<file path="src/rtl/intersection_phase_scheduler_pkg.sv">
// Shared state encodings, phase codes and grant patterns for the intersection scheduler
// and the display/colour decoders that follow its outputs.
package intersection_phase_scheduler_pkg;

  typedef enum logic [3:0] {
    ST_MAIN_G = 4'd0,
    ST_MAIN_Y = 4'd1,
    ST_RED_A  = 4'd2,
    ST_SIDE_G = 4'd3,
    ST_SIDE_Y = 4'd4,
    ST_PED_W  = 4'd5,
    ST_PED_C  = 4'd6,
    ST_RED_B  = 4'd7,
    ST_EMG    = 4'd8
  } state_t;

  localparam logic [2:0] PH_MAIN_G = 3'd0;
  localparam logic [2:0] PH_MAIN_Y = 3'd1;
  localparam logic [2:0] PH_RED    = 3'd2;
  localparam logic [2:0] PH_SIDE_G = 3'd3;
  localparam logic [2:0] PH_SIDE_Y = 3'd4;
  localparam logic [2:0] PH_PED_W  = 3'd5;
  localparam logic [2:0] PH_PED_C  = 3'd6;
  localparam logic [2:0] PH_EMG    = 3'd7;

  localparam logic [2:0] GR_NONE = 3'b000;
  localparam logic [2:0] GR_MAIN = 3'b001;
  localparam logic [2:0] GR_SIDE = 3'b010;
  localparam logic [2:0] GR_PED  = 3'b100;

  function automatic logic [2:0] phase_of(input state_t s);
    logic [2:0] p;
    p = PH_MAIN_G;
    case (s)
      ST_MAIN_G: p = PH_MAIN_G;
      ST_MAIN_Y: p = PH_MAIN_Y;
      ST_RED_A,
      ST_RED_B:  p = PH_RED;
      ST_SIDE_G: p = PH_SIDE_G;
      ST_SIDE_Y: p = PH_SIDE_Y;
      ST_PED_W:  p = PH_PED_W;
      ST_PED_C:  p = PH_PED_C;
      ST_EMG:    p = PH_EMG;
      default:   p = PH_MAIN_G;
    endcase
    return p;
  endfunction

  function automatic logic [2:0] grant_of(input state_t s);
    logic [2:0] g;
    g = GR_NONE;
    case (s)
      ST_MAIN_G, ST_MAIN_Y: g = GR_MAIN;
      ST_SIDE_G, ST_SIDE_Y: g = GR_SIDE;
      ST_PED_W,  ST_PED_C:  g = GR_PED;
      default:              g = GR_NONE;
    endcase
    return g;
  endfunction

endpackage

</file>
<file path="src/rtl/intersection_phase_scheduler_tick_prescaler.sv">
// Free-running divider producing a one-cycle tick every TICK_DIV clocks.
module tick_prescaler #(
  parameter int unsigned TICK_DIV = 50_000_000
) (
  input  logic clk,
  input  logic rst_n,
  output logic tick
);

  localparam int unsigned CW = (TICK_DIV > 2) ? $clog2(TICK_DIV) : 1;
  localparam logic [CW-1:0] LAST = CW'(TICK_DIV - 1);

  logic [CW-1:0] cnt;

  always_ff @(posedge clk or negedge rst_n) begin
    if (!rst_n)           cnt <= '0;
    else if (cnt == LAST) cnt <= '0;
    else                  cnt <= cnt + CW'(1);
  end

  assign tick = (cnt == LAST);

endmodule

</file>
<file path="src/rtl/intersection_phase_scheduler.sv">
// Right-of-way sequencer for one intersection: main road by default, side road and
// pedestrian served round-robin, emergency pre-emption overriding everything.
//
//  state   | meaning
//  MAIN_G  | main green, waits for pending request once minimum time expired
//  MAIN_Y  | main yellow
//  RED_A   | all red, then picks side or ped
//  SIDE_G  | side green
//  SIDE_Y  | side yellow
//  PED_W   | pedestrian walk
//  PED_C   | pedestrian clearance
//  RED_B   | all red before returning to main
//  EMG     | emergency pre-emption, all red
module intersection_phase_scheduler
  import intersection_phase_scheduler_pkg::*;
#(
  parameter int unsigned TICK_DIV = 50_000_000,
  parameter int unsigned MAIN_MIN = 30,
  parameter int unsigned SIDE_GRN = 30,
  parameter int unsigned PED_WALK = 20,
  parameter int unsigned YEL      = 3,
  parameter int unsigned ALL_RED  = 2,
  parameter int unsigned EMG_HOLD = 10
) (
  input  logic       clk,
  input  logic       rst_n,
  input  logic       req_side,
  input  logic       req_ped,
  input  logic       emergency,
  output logic [2:0] grant,
  output logic [2:0] phase,
  output logic [7:0] remain
);

  if (TICK_DIV < 2 ||
      MAIN_MIN < 1 || MAIN_MIN > 255 || SIDE_GRN < 1 || SIDE_GRN > 255 ||
      PED_WALK < 1 || PED_WALK > 255 || YEL < 1 || YEL > 255 ||
      ALL_RED < 1 || ALL_RED > 255 || EMG_HOLD < 1 || EMG_HOLD > 255) begin : g_bad_param
    $error("intersection_phase_scheduler: durations must be 1..255 and TICK_DIV >= 2");
  end

  function automatic logic [7:0] dur_of(input state_t s);
    logic [7:0] d;
    d = 8'(MAIN_MIN);
    case (s)
      ST_MAIN_G:            d = 8'(MAIN_MIN);
      ST_MAIN_Y, ST_SIDE_Y,
      ST_PED_C:             d = 8'(YEL);
      ST_RED_A, ST_RED_B:   d = 8'(ALL_RED);
      ST_SIDE_G:            d = 8'(SIDE_GRN);
      ST_PED_W:             d = 8'(PED_WALK);
      ST_EMG:               d = 8'(EMG_HOLD);
      default:              d = 8'(MAIN_MIN);
    endcase
    return d;
  endfunction

  logic       tick;
  state_t     state, state_n;
  logic [7:0] remain_n;
  logic       pend_side, pend_ped, rr_ped;
  logic       enter_side, enter_ped;

  tick_prescaler #(.TICK_DIV(TICK_DIV)) u_tick (
    .clk   (clk),
    .rst_n (rst_n),
    .tick  (tick)
  );

  always_comb begin
    state_n  = state;
    remain_n = remain;
    if (emergency) begin
      state_n  = ST_EMG;
      remain_n = 8'(EMG_HOLD);
    end else if (tick) begin
      if (remain != 8'd1) begin
        remain_n = remain - 8'd1;
      end else begin
        case (state)
          ST_MAIN_G: if (pend_side || pend_ped) state_n = ST_MAIN_Y;
          ST_MAIN_Y: state_n = ST_RED_A;
          ST_RED_A: begin
            if (pend_side && pend_ped) state_n = rr_ped ? ST_PED_W : ST_SIDE_G;
            else if (pend_side)        state_n = ST_SIDE_G;
            else if (pend_ped)         state_n = ST_PED_W;
            else                       state_n = ST_MAIN_G;
          end
          ST_SIDE_G: state_n = ST_SIDE_Y;
          ST_SIDE_Y: state_n = ST_RED_B;
          ST_PED_W:  state_n = ST_PED_C;
          ST_PED_C:  state_n = ST_RED_B;
          ST_RED_B:  state_n = ST_MAIN_G;
          ST_EMG:    state_n = ST_RED_B;
          default:   state_n = ST_MAIN_G;
        endcase
        // MAIN_G with nothing pending stays put and keeps showing 1
        if (state_n != state) remain_n = dur_of(state_n);
      end
    end
  end

  assign enter_side = (state_n == ST_SIDE_G) && (state != ST_SIDE_G);
  assign enter_ped  = (state_n == ST_PED_W)  && (state != ST_PED_W);

  always_ff @(posedge clk or negedge rst_n) begin
    if (!rst_n) begin
      state     <= ST_MAIN_G;
      remain    <= 8'(MAIN_MIN);
      grant     <= GR_MAIN;
      phase     <= PH_MAIN_G;
      pend_side <= 1'b0;
      pend_ped  <= 1'b0;
      rr_ped    <= 1'b0;
    end else begin
      state     <= state_n;
      remain    <= remain_n;
      grant     <= grant_of(state_n);
      phase     <= phase_of(state_n);
      pend_side <= (pend_side | req_side) & ~enter_side;
      pend_ped  <= (pend_ped  | req_ped)  & ~enter_ped;
      if (enter_side)     rr_ped <= 1'b1;
      else if (enter_ped) rr_ped <= 1'b0;
    end
  end

endmodule
</file>
<file path="config.mk">
export PLATFORM = asap7
export DESIGN_NAME = intersection_phase_scheduler
export DESIGN_NICKNAME = d
export VERILOG_FILES = /design/src/rtl/intersection_phase_scheduler_pkg.sv /design/src/rtl/intersection_phase_scheduler_tick_prescaler.sv /design/src/rtl/intersection_phase_scheduler.sv
export SDC_FILE = /design/constraint.sdc
export NUM_CORES = 1
export LEC_CHECK = 0
export ABC_AREA = 0
export BUFFER_PORTS_ARGS = -buffer_cell BUFx2_ASAP7_75t_R
export CORE_MARGIN = 2
export CORE_UTILIZATION = 45
export CORNER = TC
export CTS_BUF_LIST = BUFx2_ASAP7_75t_R BUFx4_ASAP7_75t_R BUFx8_ASAP7_75t_R
export CTS_CLUSTER_SIZE = 40
export DETAILED_ROUTE_END_ITERATION = 8
export HOLD_SLACK_MARGIN = 10.0
export PLACE_DENSITY = 0.66
export RECOVER_POWER = 100
export SLEW_MARGIN = 10
export SYNTH_ARGS = -nofsm -noshare
export SYNTH_HDL_FRONTEND = slang
export SYNTH_SLANG_ARGS = --single-unit
</file>
<file path="constraint.sdc">
# times in ps, capacitances in fF
create_clock -name clk -period 420 [get_ports clk]
set_clock_uncertainty 10 [all_clocks]
set_input_delay 21 -clock clk [delete_from_list [all_inputs] [get_ports clk]]
set_output_delay 21 -clock clk [all_outputs]
set_load 0.5 [all_outputs]
</file>
# --- After elaboration in Yosys (flattened, before gate mapping) ---
# Memories as Yosys holds them, arrays and structs flattened. A register that Yosys moved wholly into a read port is not among the register bits.
# Cells that the tools add are included.
totals:
  regBits: 44
  latchBits: 0
  ram_bits: 0
  romBits: 128
  in_bits: 5
  output_inout_bits: 14
  word_cells: 69
  memories: 2
op_classes:
  addsub: 2
  mul: 0
  div_mod_pow: 0
  magnitude_cmp: 0
  eq_ne: 17
  shift: 0
  mux: 20
  n_bitwise: 6
  n_reduce_logical: 15
mem_list:
  columns: ["name", "depth", "width", "rd", "rd_clocked_by_memory_dff", "wr", "line", "rtl"]
  rows:
  - ["(no name shown)", 16, 5, 1, 0, 0, "intersection_phase_scheduler.sv:45", "case (s)"]
  - ["(no name shown)", 16, 3, 1, 1, 0, "intersection_phase_scheduler_pkg.sv:34", "case (s)"]
ops:
  columns: ["op", "n"]
  rows:
  - ["8-bit two-way mux", 4]
  - ["4-bit two-way mux", 7]
  - ["26-bit by 1-bit adder with 26-bit output, second input constant", 1]
  - ["26-bit == test, second input constant", 1]
  - ["26-bit two-way mux", 1]
  - ["4-bit by 3-bit == test with 1-bit output, second input constant", 6]
  - ["4-bit case mux with 6 select lines", 1]
  - ["4-bit by 2-bit == test with 1-bit output, second input constant", 3]
  - ["3-bit two-way mux", 4]
  - ["3-bit case mux with 3 select lines", 1]
  - ["4-bit by 1-bit == test with 1-bit output, second input constant", 2]
  - ["4-bit logical NOT", 2]
  - ["8-bit by 1-bit != test with 1-bit output, second input constant", 1]
  - ["8-bit by 1-bit subtractor with 8-bit output, second input constant", 1]
  - ["2-bit OR reduction", 3]
  - ["4-bit == test, second input constant", 1]
  - ["4-bit by 2-bit != test with 1-bit output, second input constant", 1]
  - ["4-bit by 3-bit != test with 1-bit output, second input constant", 1]
  - ["4-bit != test", 1]
  - ["2-bit nonzero test", 2]
  - ["1-bit logical AND", 3]
  - ["3-bit nonzero test", 1]
  - ["3-bit OR reduction", 1]
  - ["1-bit bitwise AND", 2]
  - ["6 further kinds", 9]

# --- Depth between registers and ports, before layout ---
# Gate-level depths: netlist of run 1.
logic_depth:
  word_depth: 14
  mapped_depth: 9
  ltp_nobuf: 8

# --- By module ---
# A second synthesis of run 1 with hierarchy kept.
unflattened:
  hier_cells: 290
  area_unflattened_um2: 41.611
by_module_without_submodules:
  columns: ["module", "n_inst", "cells_each", "area_per_inst_um2", "seq_area_each_um2"]
  rows:
  - ["intersection_phase_scheduler", 1, 164, 21.418, 7.961]
  - ["tick_prescaler", 1, 126, 20.193, 9.856]

# --- Least setup slack after synthesis of run 1 ---
# OpenSTA, ideal clock, no wires.
synth_path:
  kind: "flip-flop to flip-flop"
  startpoint: "register u_tick.cnt[0]"
  endpoint: "register u_tick.cnt[22]"
  setup_time_ps: 18.5
  arrival_time_ps: 395.1
  t_required_ps: 391.5
  slack_ps: -3.6
  stages_incl_launch_ff: 9
  n_path_buf: 1
  period_less_slack_ps: 423.6
  path_cell_list: "DFFASRHQNx1 > OR5x1 > BUFx6f > OR4x1 > OR4x1 > OR3x2 > OR3x1 > XOR2x2 > AND2x4"
synth_via:
  elab_chain_cells: 2
  word_cells_on_any_way: 3
  classes_between: "1 x add/sub; 1 x eq/ne; 1 x mux"
synth_lines:
  columns: ["element", "line", "rtl"]
  rows:
  - ["from (decl)", "intersection_phase_scheduler_tick_prescaler.sv:13", "logic [CW-1:0] cnt;"]
  - ["from (signal assigned)", "intersection_phase_scheduler_tick_prescaler.sv:18", "else cnt <= cnt + CW'(1);"]
  - ["26-bit by 1-bit adder with 26-bit output / 26-bit == test (equally long branches)", "intersection_phase_scheduler_tick_prescaler.sv:18, intersection_phase_scheduler_tick_prescaler.sv:17", null]
  - ["26-bit two-way mux (*)", "intersection_phase_scheduler_tick_prescaler.sv:17", "else if (cnt == LAST) cnt <= '0;"]
# Mark *: on every way between the ends. The rest lies on a longest branch, timed or not.
# A chain may end at the register's enable or synchronous reset.

# --- Worst setup path in the final report of run 1 ---
layout_path:
  startpoint: "register u_tick.cnt[3]"
  endpoint: "register u_tick.cnt[25]"
# Same word-level chain as after synthesis.

==> results of run 1 <==
-- cell families after synthesis --
kind of cell,after synthesis,synth area share (%)
flip-flops,47,44.29
XOR/XNOR,14,5.618
buffers and inverters,41,5.364
AND/OR/NAND/NOR,122,28.52
other,1,0.1087
AO/OA/AOI/OAI,53,16.09
-- routing by layer --
metal	part of all wire (%)	up-vias
M7	0	-
M6	0	0
M5	2.2	0
M4	6.3	18
M3	52	132
M2	40	1570
M1	-	1102
-- sequential cells by signal, indices dropped and copies added, names as in the netlist --
name	cells
grant	3
pend_ped	1
pend_side	1
phase	3
remain	8
rr_ped	1
state	4
u_tick.cnt	26
-- critical path: stages, from the launching register on --
cell and delay (ps):
DFFASRHQNx1_ASAP7_75t_R 73, OR5x1_ASAP7_75t_R 64, OR4x1_ASAP7_75t_R 47, OR4x1_ASAP7_75t_R 52
OR3x2_ASAP7_75t_R 48, BUFx2_ASAP7_75t_R 26, OR3x1_ASAP7_75t_R 36, XNOR2x1_ASAP7_75t_R 14
AND2x2_ASAP7_75t_R 21
-- per-stage QoR --
stage / util (%) / setup slack (ps) / TNS [ps]
global route: 55.16 / 4.058 / 0
finish: 55.16 / 12.60 / 0
global placement: 53.25 / 17.26 / 0
detailed placement: 53.25 / 11.77 / 0
CTS: 54.92 / 4.336 / 0
floorplan: - / -1.383 / -1.383
-- area by class of cell --
cell class                      count  area [µm²]  area share, %
Multi-Input combinational cell    189       20.21          42.48
Sequential cell                    47       17.82          37.45
Timing Repair Buffer               47       3.543          7.447
Tie cell                           47       2.056          4.321
Tap cell                           68       1.983          4.168
Inverter                           32       1.400          2.942
Clock buffer                        7      0.5103          1.073
Clock inverter                      1     0.05832         0.1226
-- power by group through the flow --
stage	combinational [mW]	clock (mW)	sequential, mW
finish	0.0118	0.0581	0.0818
floorplan	0.00551	0	0.0849
CTS	0.0118	0.0593	0.0817
global placement	0.00979	0	0.0849
global route	0.0127	0.0635	0.0817
detailed placement	0.00988	0	0.0850
-- repair_timing --
action | 4_1_cts | 5_1_grt
hold buffers | 12 | 0
endpoints found under the hold margin | 17 | 0
endpoints found under the setup margin | 0 | 3
setup buffers | 0 | 4
-- final timing paths --
kind,to,from,depth (start not counted)
max,u_tick.cnt[25]$_DFF_PN0_,u_tick.cnt[3]$_DFF_PN0_,8
min,pend_side$_DFF_PN0_,req_side,6
max reg2reg,u_tick.cnt[25]$_DFF_PN0_,u_tick.cnt[3]$_DFF_PN0_,8
min reg2reg,pend_side$_DFF_PN0_,pend_side$_DFF_PN0_,1
max in group asynchronous,u_tick.cnt[16]$_DFF_PN0_,rst_n,5
min in group asynchronous,rr_ped$_DFFE_PN0P_,rst_n,5
-- placed cells by master (no fill, tap or decap) --
master                   count
AO22x1_ASAP7_75t_R           2
TIEHIx1_ASAP7_75t_R         47
AO31x2_ASAP7_75t_R           1
XNOR2x2_ASAP7_75t_R          3
OA211x2_ASAP7_75t_R          7
OA21x2_ASAP7_75t_R          12
AOI21x1_ASAP7_75t_R          4
BUFx2_ASAP7_75t_R           46
INVx2_ASAP7_75t_R            1
AND2x2_ASAP7_75t_R          18
AOI22x1_ASAP7_75t_R          1
OR3x2_ASAP7_75t_R            1
AO221x1_ASAP7_75t_R          1
NAND3x1_ASAP7_75t_R          1
AND5x1_ASAP7_75t_R           1
AND3x1_ASAP7_75t_R          20
INVx1_ASAP7_75t_R           32
AO211x2_ASAP7_75t_R          1
AOI211x1_ASAP7_75t_R         2
XOR2x2_ASAP7_75t_R          10
AO32x1_ASAP7_75t_R           1
NOR3x1_ASAP7_75t_R           2
OR4x1_ASAP7_75t_R           12
XNOR2x1_ASAP7_75t_R          1
NAND2x1_ASAP7_75t_R         15
OR5x1_ASAP7_75t_R            6
NOR2x1_ASAP7_75t_R          10
OR2x2_ASAP7_75t_R            8
AND4x1_ASAP7_75t_R           9
OA31x2_ASAP7_75t_R           2
OR3x1_ASAP7_75t_R           18
OAI21x1_ASAP7_75t_R         13
BUFx3_ASAP7_75t_R            8
AO21x1_ASAP7_75t_R           6
AND2x4_ASAP7_75t_R           1
DFFASRHQNx1_ASAP7_75t_R     47
==> impl_results.md, run 1 <==
- Outcome: finished, final reports clean
- Total count of max-transition violations in the final report: 0
- Dominant cells by area after synthesis: DFFASRHQNx1_ASAP7_75t_R, AND3x1_ASAP7_75t_R, XOR2x2_ASAP7_75t_R, AND2x2_ASAP7_75t_R, OR3x1_ASAP7_75t_R
- Area share of the leading cell type in the synthesized netlist: roughly 44%
- TritonRoute pass-1 iters: 3
- #FFs+latches synth: 47
- Per-cell via count in the routed design: roughly 6.4
- M3 track demand over resource in global routing: between 10% and 20%
- Pint: approximately 0.10 mW
- Capturing element type of the critical path: flop
- Routed M4 length: roughly 46 µm
- Most common cell in the netlist: DFFASRHQNx1_ASAP7_75t_R
- GRT overflow: 0
- Part of the total power dissipated in the clock network: 38.3%
- Final hold vios: 0
- Count of input and output buffers: 18
- Total inserted antenna cells: 0
- Switch share: 32.87%
- Busiest metal layer after global routing: M2
- Initial Utilization: between 40% and 50%
- Slew margin rel.: approximately 50%
- HPWL after detailed placement: roughly 540 µm
- First-pass GRT wire length: approximately 1.2 mm
- Synth warn: 1
- Setup repair after global routing missed its margin: no
- Placer Congestion: between 0.5 and 0.6
- Final worst path period need: roughly 410 ps
- Largest vdd supply drop: 1.023 mV
- Nets: approximately 370
- Top cells by count, synth: DFFASRHQNx1_ASAP7_75t_R, INVx1_ASAP7_75t_R, AND3x1_ASAP7_75t_R, AND2x2_ASAP7_75t_R, OR3x1_ASAP7_75t_R
- Clock buffer count from CTS: 5
- Max-cap violations: 0
- Vias in the first global route: 2,592
- Total number of clock tree sinks: between 40 and 50
- Synthesis-to-layout area growth: 18.27%
- CTS Buffer Depth: 2
- Width of the die: around 13 µm
- Post-route antenna net violation count: 0
- CP required: 451 ps
- Max H-tree Level: 2
- Core area: 86.26 µm²
- Core Rows: 34
- DR WL/cell: 1.669 µm
- PostCTS Resize Cnt: 0
- Clock insertion delay at the later pin of the skew report: around 57 ps
- Post-CTS clock slew at the launch and capture registers of the worst setup and hold paths: around 43 ps
- Placement Cell Area: 45.93 µm²
- Most common flop cell mapped by yosys: DFFASRHQNx1_ASAP7_75t_R
- Total setup violations reported at the end of the flow: 0
- Share of post-route cells with drive strength above 1: 32.16%
- CP arrival: 439 ps
- Worst Setup Path Type: reg2reg
- Peak Freq: 2455 MHz
- Ys async rst share: 100.0%
- Root buffer cell: BUFx2_ASAP7_75t_R
- GR Util M4: 1.317%
- Clock tree from TritonCTS: built
- Unique cell type count in the Yosys netlist: 37
- Finished Cell Area: roughly 48 µm²
- Post-synthesis area per instance: roughly 0.14 µm²
- # placed instances: 414
- Total via count in the routed design: 2,822
- Routed length on M2: 289 µm
- Post-Synthesis Cells: 278
- Number of I/O pins: 19
- Final Instance Count excl. Fillers: 438
- Critical Path Start Type: flop
- Comb power frac: 7.8%
- Total of fill cells in the finished design: 485
- Library cell occupying the most area in the post-synthesis netlist: DFFASRHQNx1_ASAP7_75t_R
- Class of the tightest hold or removal check: in2reg
- Vert. Die Dim: 13.45 µm
- DRC errors left: 0
- Area enclosed by the die boundary: 181.0 µm²
- Netlist area before placement: 40.23 µm²
- Setup slack of the most critical reg-to-reg path: 13 ps
- Total length of routed wires: ~730 µm
- Static leakage power: 38.96 nW
- Fraction of the yosys area taken by sequential cells: 44.29%
- Power consumption: ~0.15 mW
- Power density over the cells: 3188 mW/mm²
- Top fanout value on the critical path: 6
- Worst Max-Slew Pin Slew: between 150 and 200 ps
- Largest net degree at the start of global routing: 37
- Net switching power: 0.04986 mW
- Overall global routing resource usage: between 4 and 5%
- Routed wire length on M3: about 380 µm
- Sequential fraction of design power: 53.9%
- Hold Slack: approximately 12 ps
- Final worst path period share: 97.00%
- Global Route M2 Usage: around 11%
- Starting DRC count in detailed routing: 160
Note: power is estimated with default switching activity, not from simulation.
==> run 2, diff against run 1 <==
--- a/config.mk
+++ b/config.mk
@@ -10,7 +10,7 @@
 export CORE_MARGIN = 2
 export CORE_UTILIZATION = 45
 export CORNER = TC
-export CTS_BUF_LIST = BUFx2_ASAP7_75t_R BUFx4_ASAP7_75t_R BUFx8_ASAP7_75t_R
+export CTS_BUF_LIST = BUFx16f_ASAP7_75t_R
 export CTS_CLUSTER_SIZE = 40
 export DETAILED_ROUTE_END_ITERATION = 8
 export HOLD_SLACK_MARGIN = 10.0
==> impl_results.md, run 2 (synthesis results as in run 1) <==
- Outcome: finished, final reports clean
- Largest vdd supply drop: 2.005 mV (+96%)
- GRT overflow: 0 (unchanged)
- Clock buffer count from CTS: 5 (unchanged)
- Max-cap violations: 0 (unchanged)
- Worst Setup Path Type: reg2reg
- Count of input and output buffers: 18 (unchanged)
- Final hold vios: 0 (unchanged)
- Starting DRC count in detailed routing: 160 (unchanged)
- Vert. Die Dim: 13.45 µm (unchanged)
- Total via count in the routed design: 2,791 (-1.1%)
- CTS Buffer Depth: 2 (unchanged)
- Post-CTS clock slew at the launch and capture registers of the worst setup and hold paths: 13 ps (-30 ps)
- Per-cell via count in the routed design: 6.491 (+0.74%)
- Total count of max-transition violations in the final report: 0 (unchanged)
- # placed instances: 414 (unchanged)
- Register with the most flip-flops: u_tick.cnt
- Critical path cell sequence: OR5x1 > OR4x1 > OR4x1 > OR3x2 > OR3x1 > XOR2x2 > AND2x4
- Total of fill cells in the finished design: 462 (-4.7%)
- Leading registers by flop count: u_tick.cnt (26), remain (8), state (4)
- Worst Setup Slack post-DPL: 11.77 ps (unchanged)
- Share of post-route cells with drive strength above 1: 30.11% (-2.1 points)
- Commonest non-fill, non-tap cells in the layout: DFFASRHQNx1_ASAP7_75t_R, TIEHIx1_ASAP7_75t_R, INVx1_ASAP7_75t_R, BUFx2_ASAP7_75t_R, AND3x1_ASAP7_75t_R
- Top fanout value on the critical path: 7 (+1)
- Overall global routing resource usage: 4.940% (-0.027 points)
- Total setup violations reported at the end of the flow: 0 (unchanged)
- Clock insertion delay at the later pin of the skew report: 42 ps (-15 ps)
- DR WL/cell: 1.672 µm (+0.19%)
- Largest net degree at the start of global routing: 37 (unchanged)
- HPWL after detailed placement: 544 µm (unchanged)
- Critical Path Start Type: flop
- TritonRoute pass-1 iters: 2 (-1)
- Final worst path period need: 409.4 ps (+1.964 ps)
- Placer Congestion: 0.5569 (unchanged)
- Dominant cell type by count on the critical path: OR4x1_ASAP7_75t_R
- Max H-tree Level: 2 (unchanged)
- First-pass GRT wire length: 1.195 mm (-0.25%)
- Slew margin rel.: 50.41% (+1.6 points)
- CP arrival: 423 ps (-16 ps)
- Vias in the first global route: 2,584 (-0.31%)
- Area enclosed by the die boundary: 181.0 µm² (unchanged)
- Post-route antenna net violation count: 0 (unchanged)
- Total number of clock tree sinks: 47 (unchanged)
- Power density over the cells: 4726 mW/mm² (+48%)
- Clock tree from TritonCTS: built
- Synthesis-to-layout area growth: 19.72%
- Number of flip-flops under the largest register name: 26 (unchanged)
- Final worst path period share: 97.47% (+0.47 points)
- Number of I/O pins: 19 (unchanged)
- Root buffer cell: BUFx16f_ASAP7_75t_R
- Class of the tightest hold or removal check: in2async
- Worst Slack Setup Final: 10.63 ps (-1.964 ps)
- Core Rows: 34 (unchanged)
- Total inserted antenna cells: 0 (unchanged)
- Area taken by flip-flops and latches: 17.82 µm² (unchanged)
- Area taken by multi-input logic gates: 20.21 µm² (unchanged)
- Nets: 366 (-2.1%)
- Capturing element type of the critical path: flop
- Core area: 86.26 µm² (unchanged)
- Initial Utilization: 46.64% (unchanged)
- Peak Freq: 2443 MHz (-0.48%)
- Worst Max-Slew Pin Slew: 158.7 ps (-5.138 ps)
- Static leakage power: 40.19 nW (+3.2%)
- CP required: 434 ps (-18 ps)
- DRC errors left: 0 (unchanged)
- Final Instance Count excl. Fillers: 430 (-1.8%)
- Setup repair after global routing missed its margin: no
- Master of the slowest instance on the critical path: OR5x1_ASAP7_75t_R
- Total length of routed wires: 719 µm (-1.6%)
- Crit-path max cell delay: 67 ps (-6 ps)
- Width of the die: 13.45 µm (unchanged)
[run 2: cell count changes in the layout (fill, tap and decap cells not counted), sizes merged]
cell / before / now
INV: 33 / 35
BUF: 54 / 44
[run 2: metrics by stage]
| stage | setup TNS (ps) | power, mW | util [%] | hold slack (ps) | cell area [µm²] |
|---|---|---|---|---|---|
| 6_report | 0 | 0.2276 | 55.83 | 21.62 | 48.16 |
| 5_1_grt | 0 | 0.2344 | 55.83 | 23.28 | 48.16 |
| 4_1_cts | 0 | 0.2297 | 55.87 | 11.37 | 48.19 |
| 3_5_place_dp | 0 | 0.09484 | 53.25 | 19.21 | 45.93 |
| 3_3_place_gp | 0 | 0.09473 | 53.25 | 19.51 | 45.93 |
| 2_1_floorplan | -1.383 | 0.09040 | - | -15.67 | 42.24 |
[run 2: power breakdown]
part / internal (mW) / switching [mW] / total (mW)
logic: 0.00291 / 0.00814 / 0.0111
registers: 0.0825 / 0.000789 / 0.0833
clock network: 0.0837 / 0.0495 / 0.133
[run 2: final cells by class]
class,instances,area share (%)
tie cells,47,4.269
flip-flops and latches,47,37.00
clock buffers,5,3.330
multi-input cells,189,41.96
inverters,32,2.906
repair buffers,39,6.116
clock inverters,3,0.3028
well taps,68,4.117
[run 2: routing by layer]
metal	wire length, µm	vias up	track usage, %
M1	-	1086	-
M2	287	1554	10.90
M3	375	132	10.44
M4	41	19	1.251
M5	15	0	1.304
M6	0	0	0
M7	0	-	0
[run 2: worst max-delay path, delay by kind of cell, from the launching register on]
kind | cells | cell delay, ps
xor+xnor | 1 | 38
flops | 1 | 64
simple gates | 6 | 278
[run 2: repair_timing]
item | 4_1_cts | 5_1_grt
setup buffers | 0 | 0
endpoints found under the hold margin | 14 | 1
hold buffers | 7 | 1
resized for setup | 0 | 0
endpoints found under the setup margin | 0 | 1
[run 2: worst paths after layout]
path / startpoint / end / slack (ps) / cells after the start
setup / recovery: u_tick.cnt[3]$_DFF_PN0_ / u_tick.cnt[22]$_DFF_PN0_ / 11 / 7
hold / removal: rst_n / rr_ped$_DFFE_PN0P_ / 22 / 4
setup reg to reg: u_tick.cnt[3]$_DFF_PN0_ / u_tick.cnt[22]$_DFF_PN0_ / 11 / 7
hold reg to reg: pend_side$_DFF_PN0_ / pend_side$_DFF_PN0_ / 62 / 1
max in group asynchronous: rst_n / u_tick.cnt[16]$_DFF_PN0_ / 319 / 4
min in group clk: req_side / pend_side$_DFF_PN0_ / 22 / 5
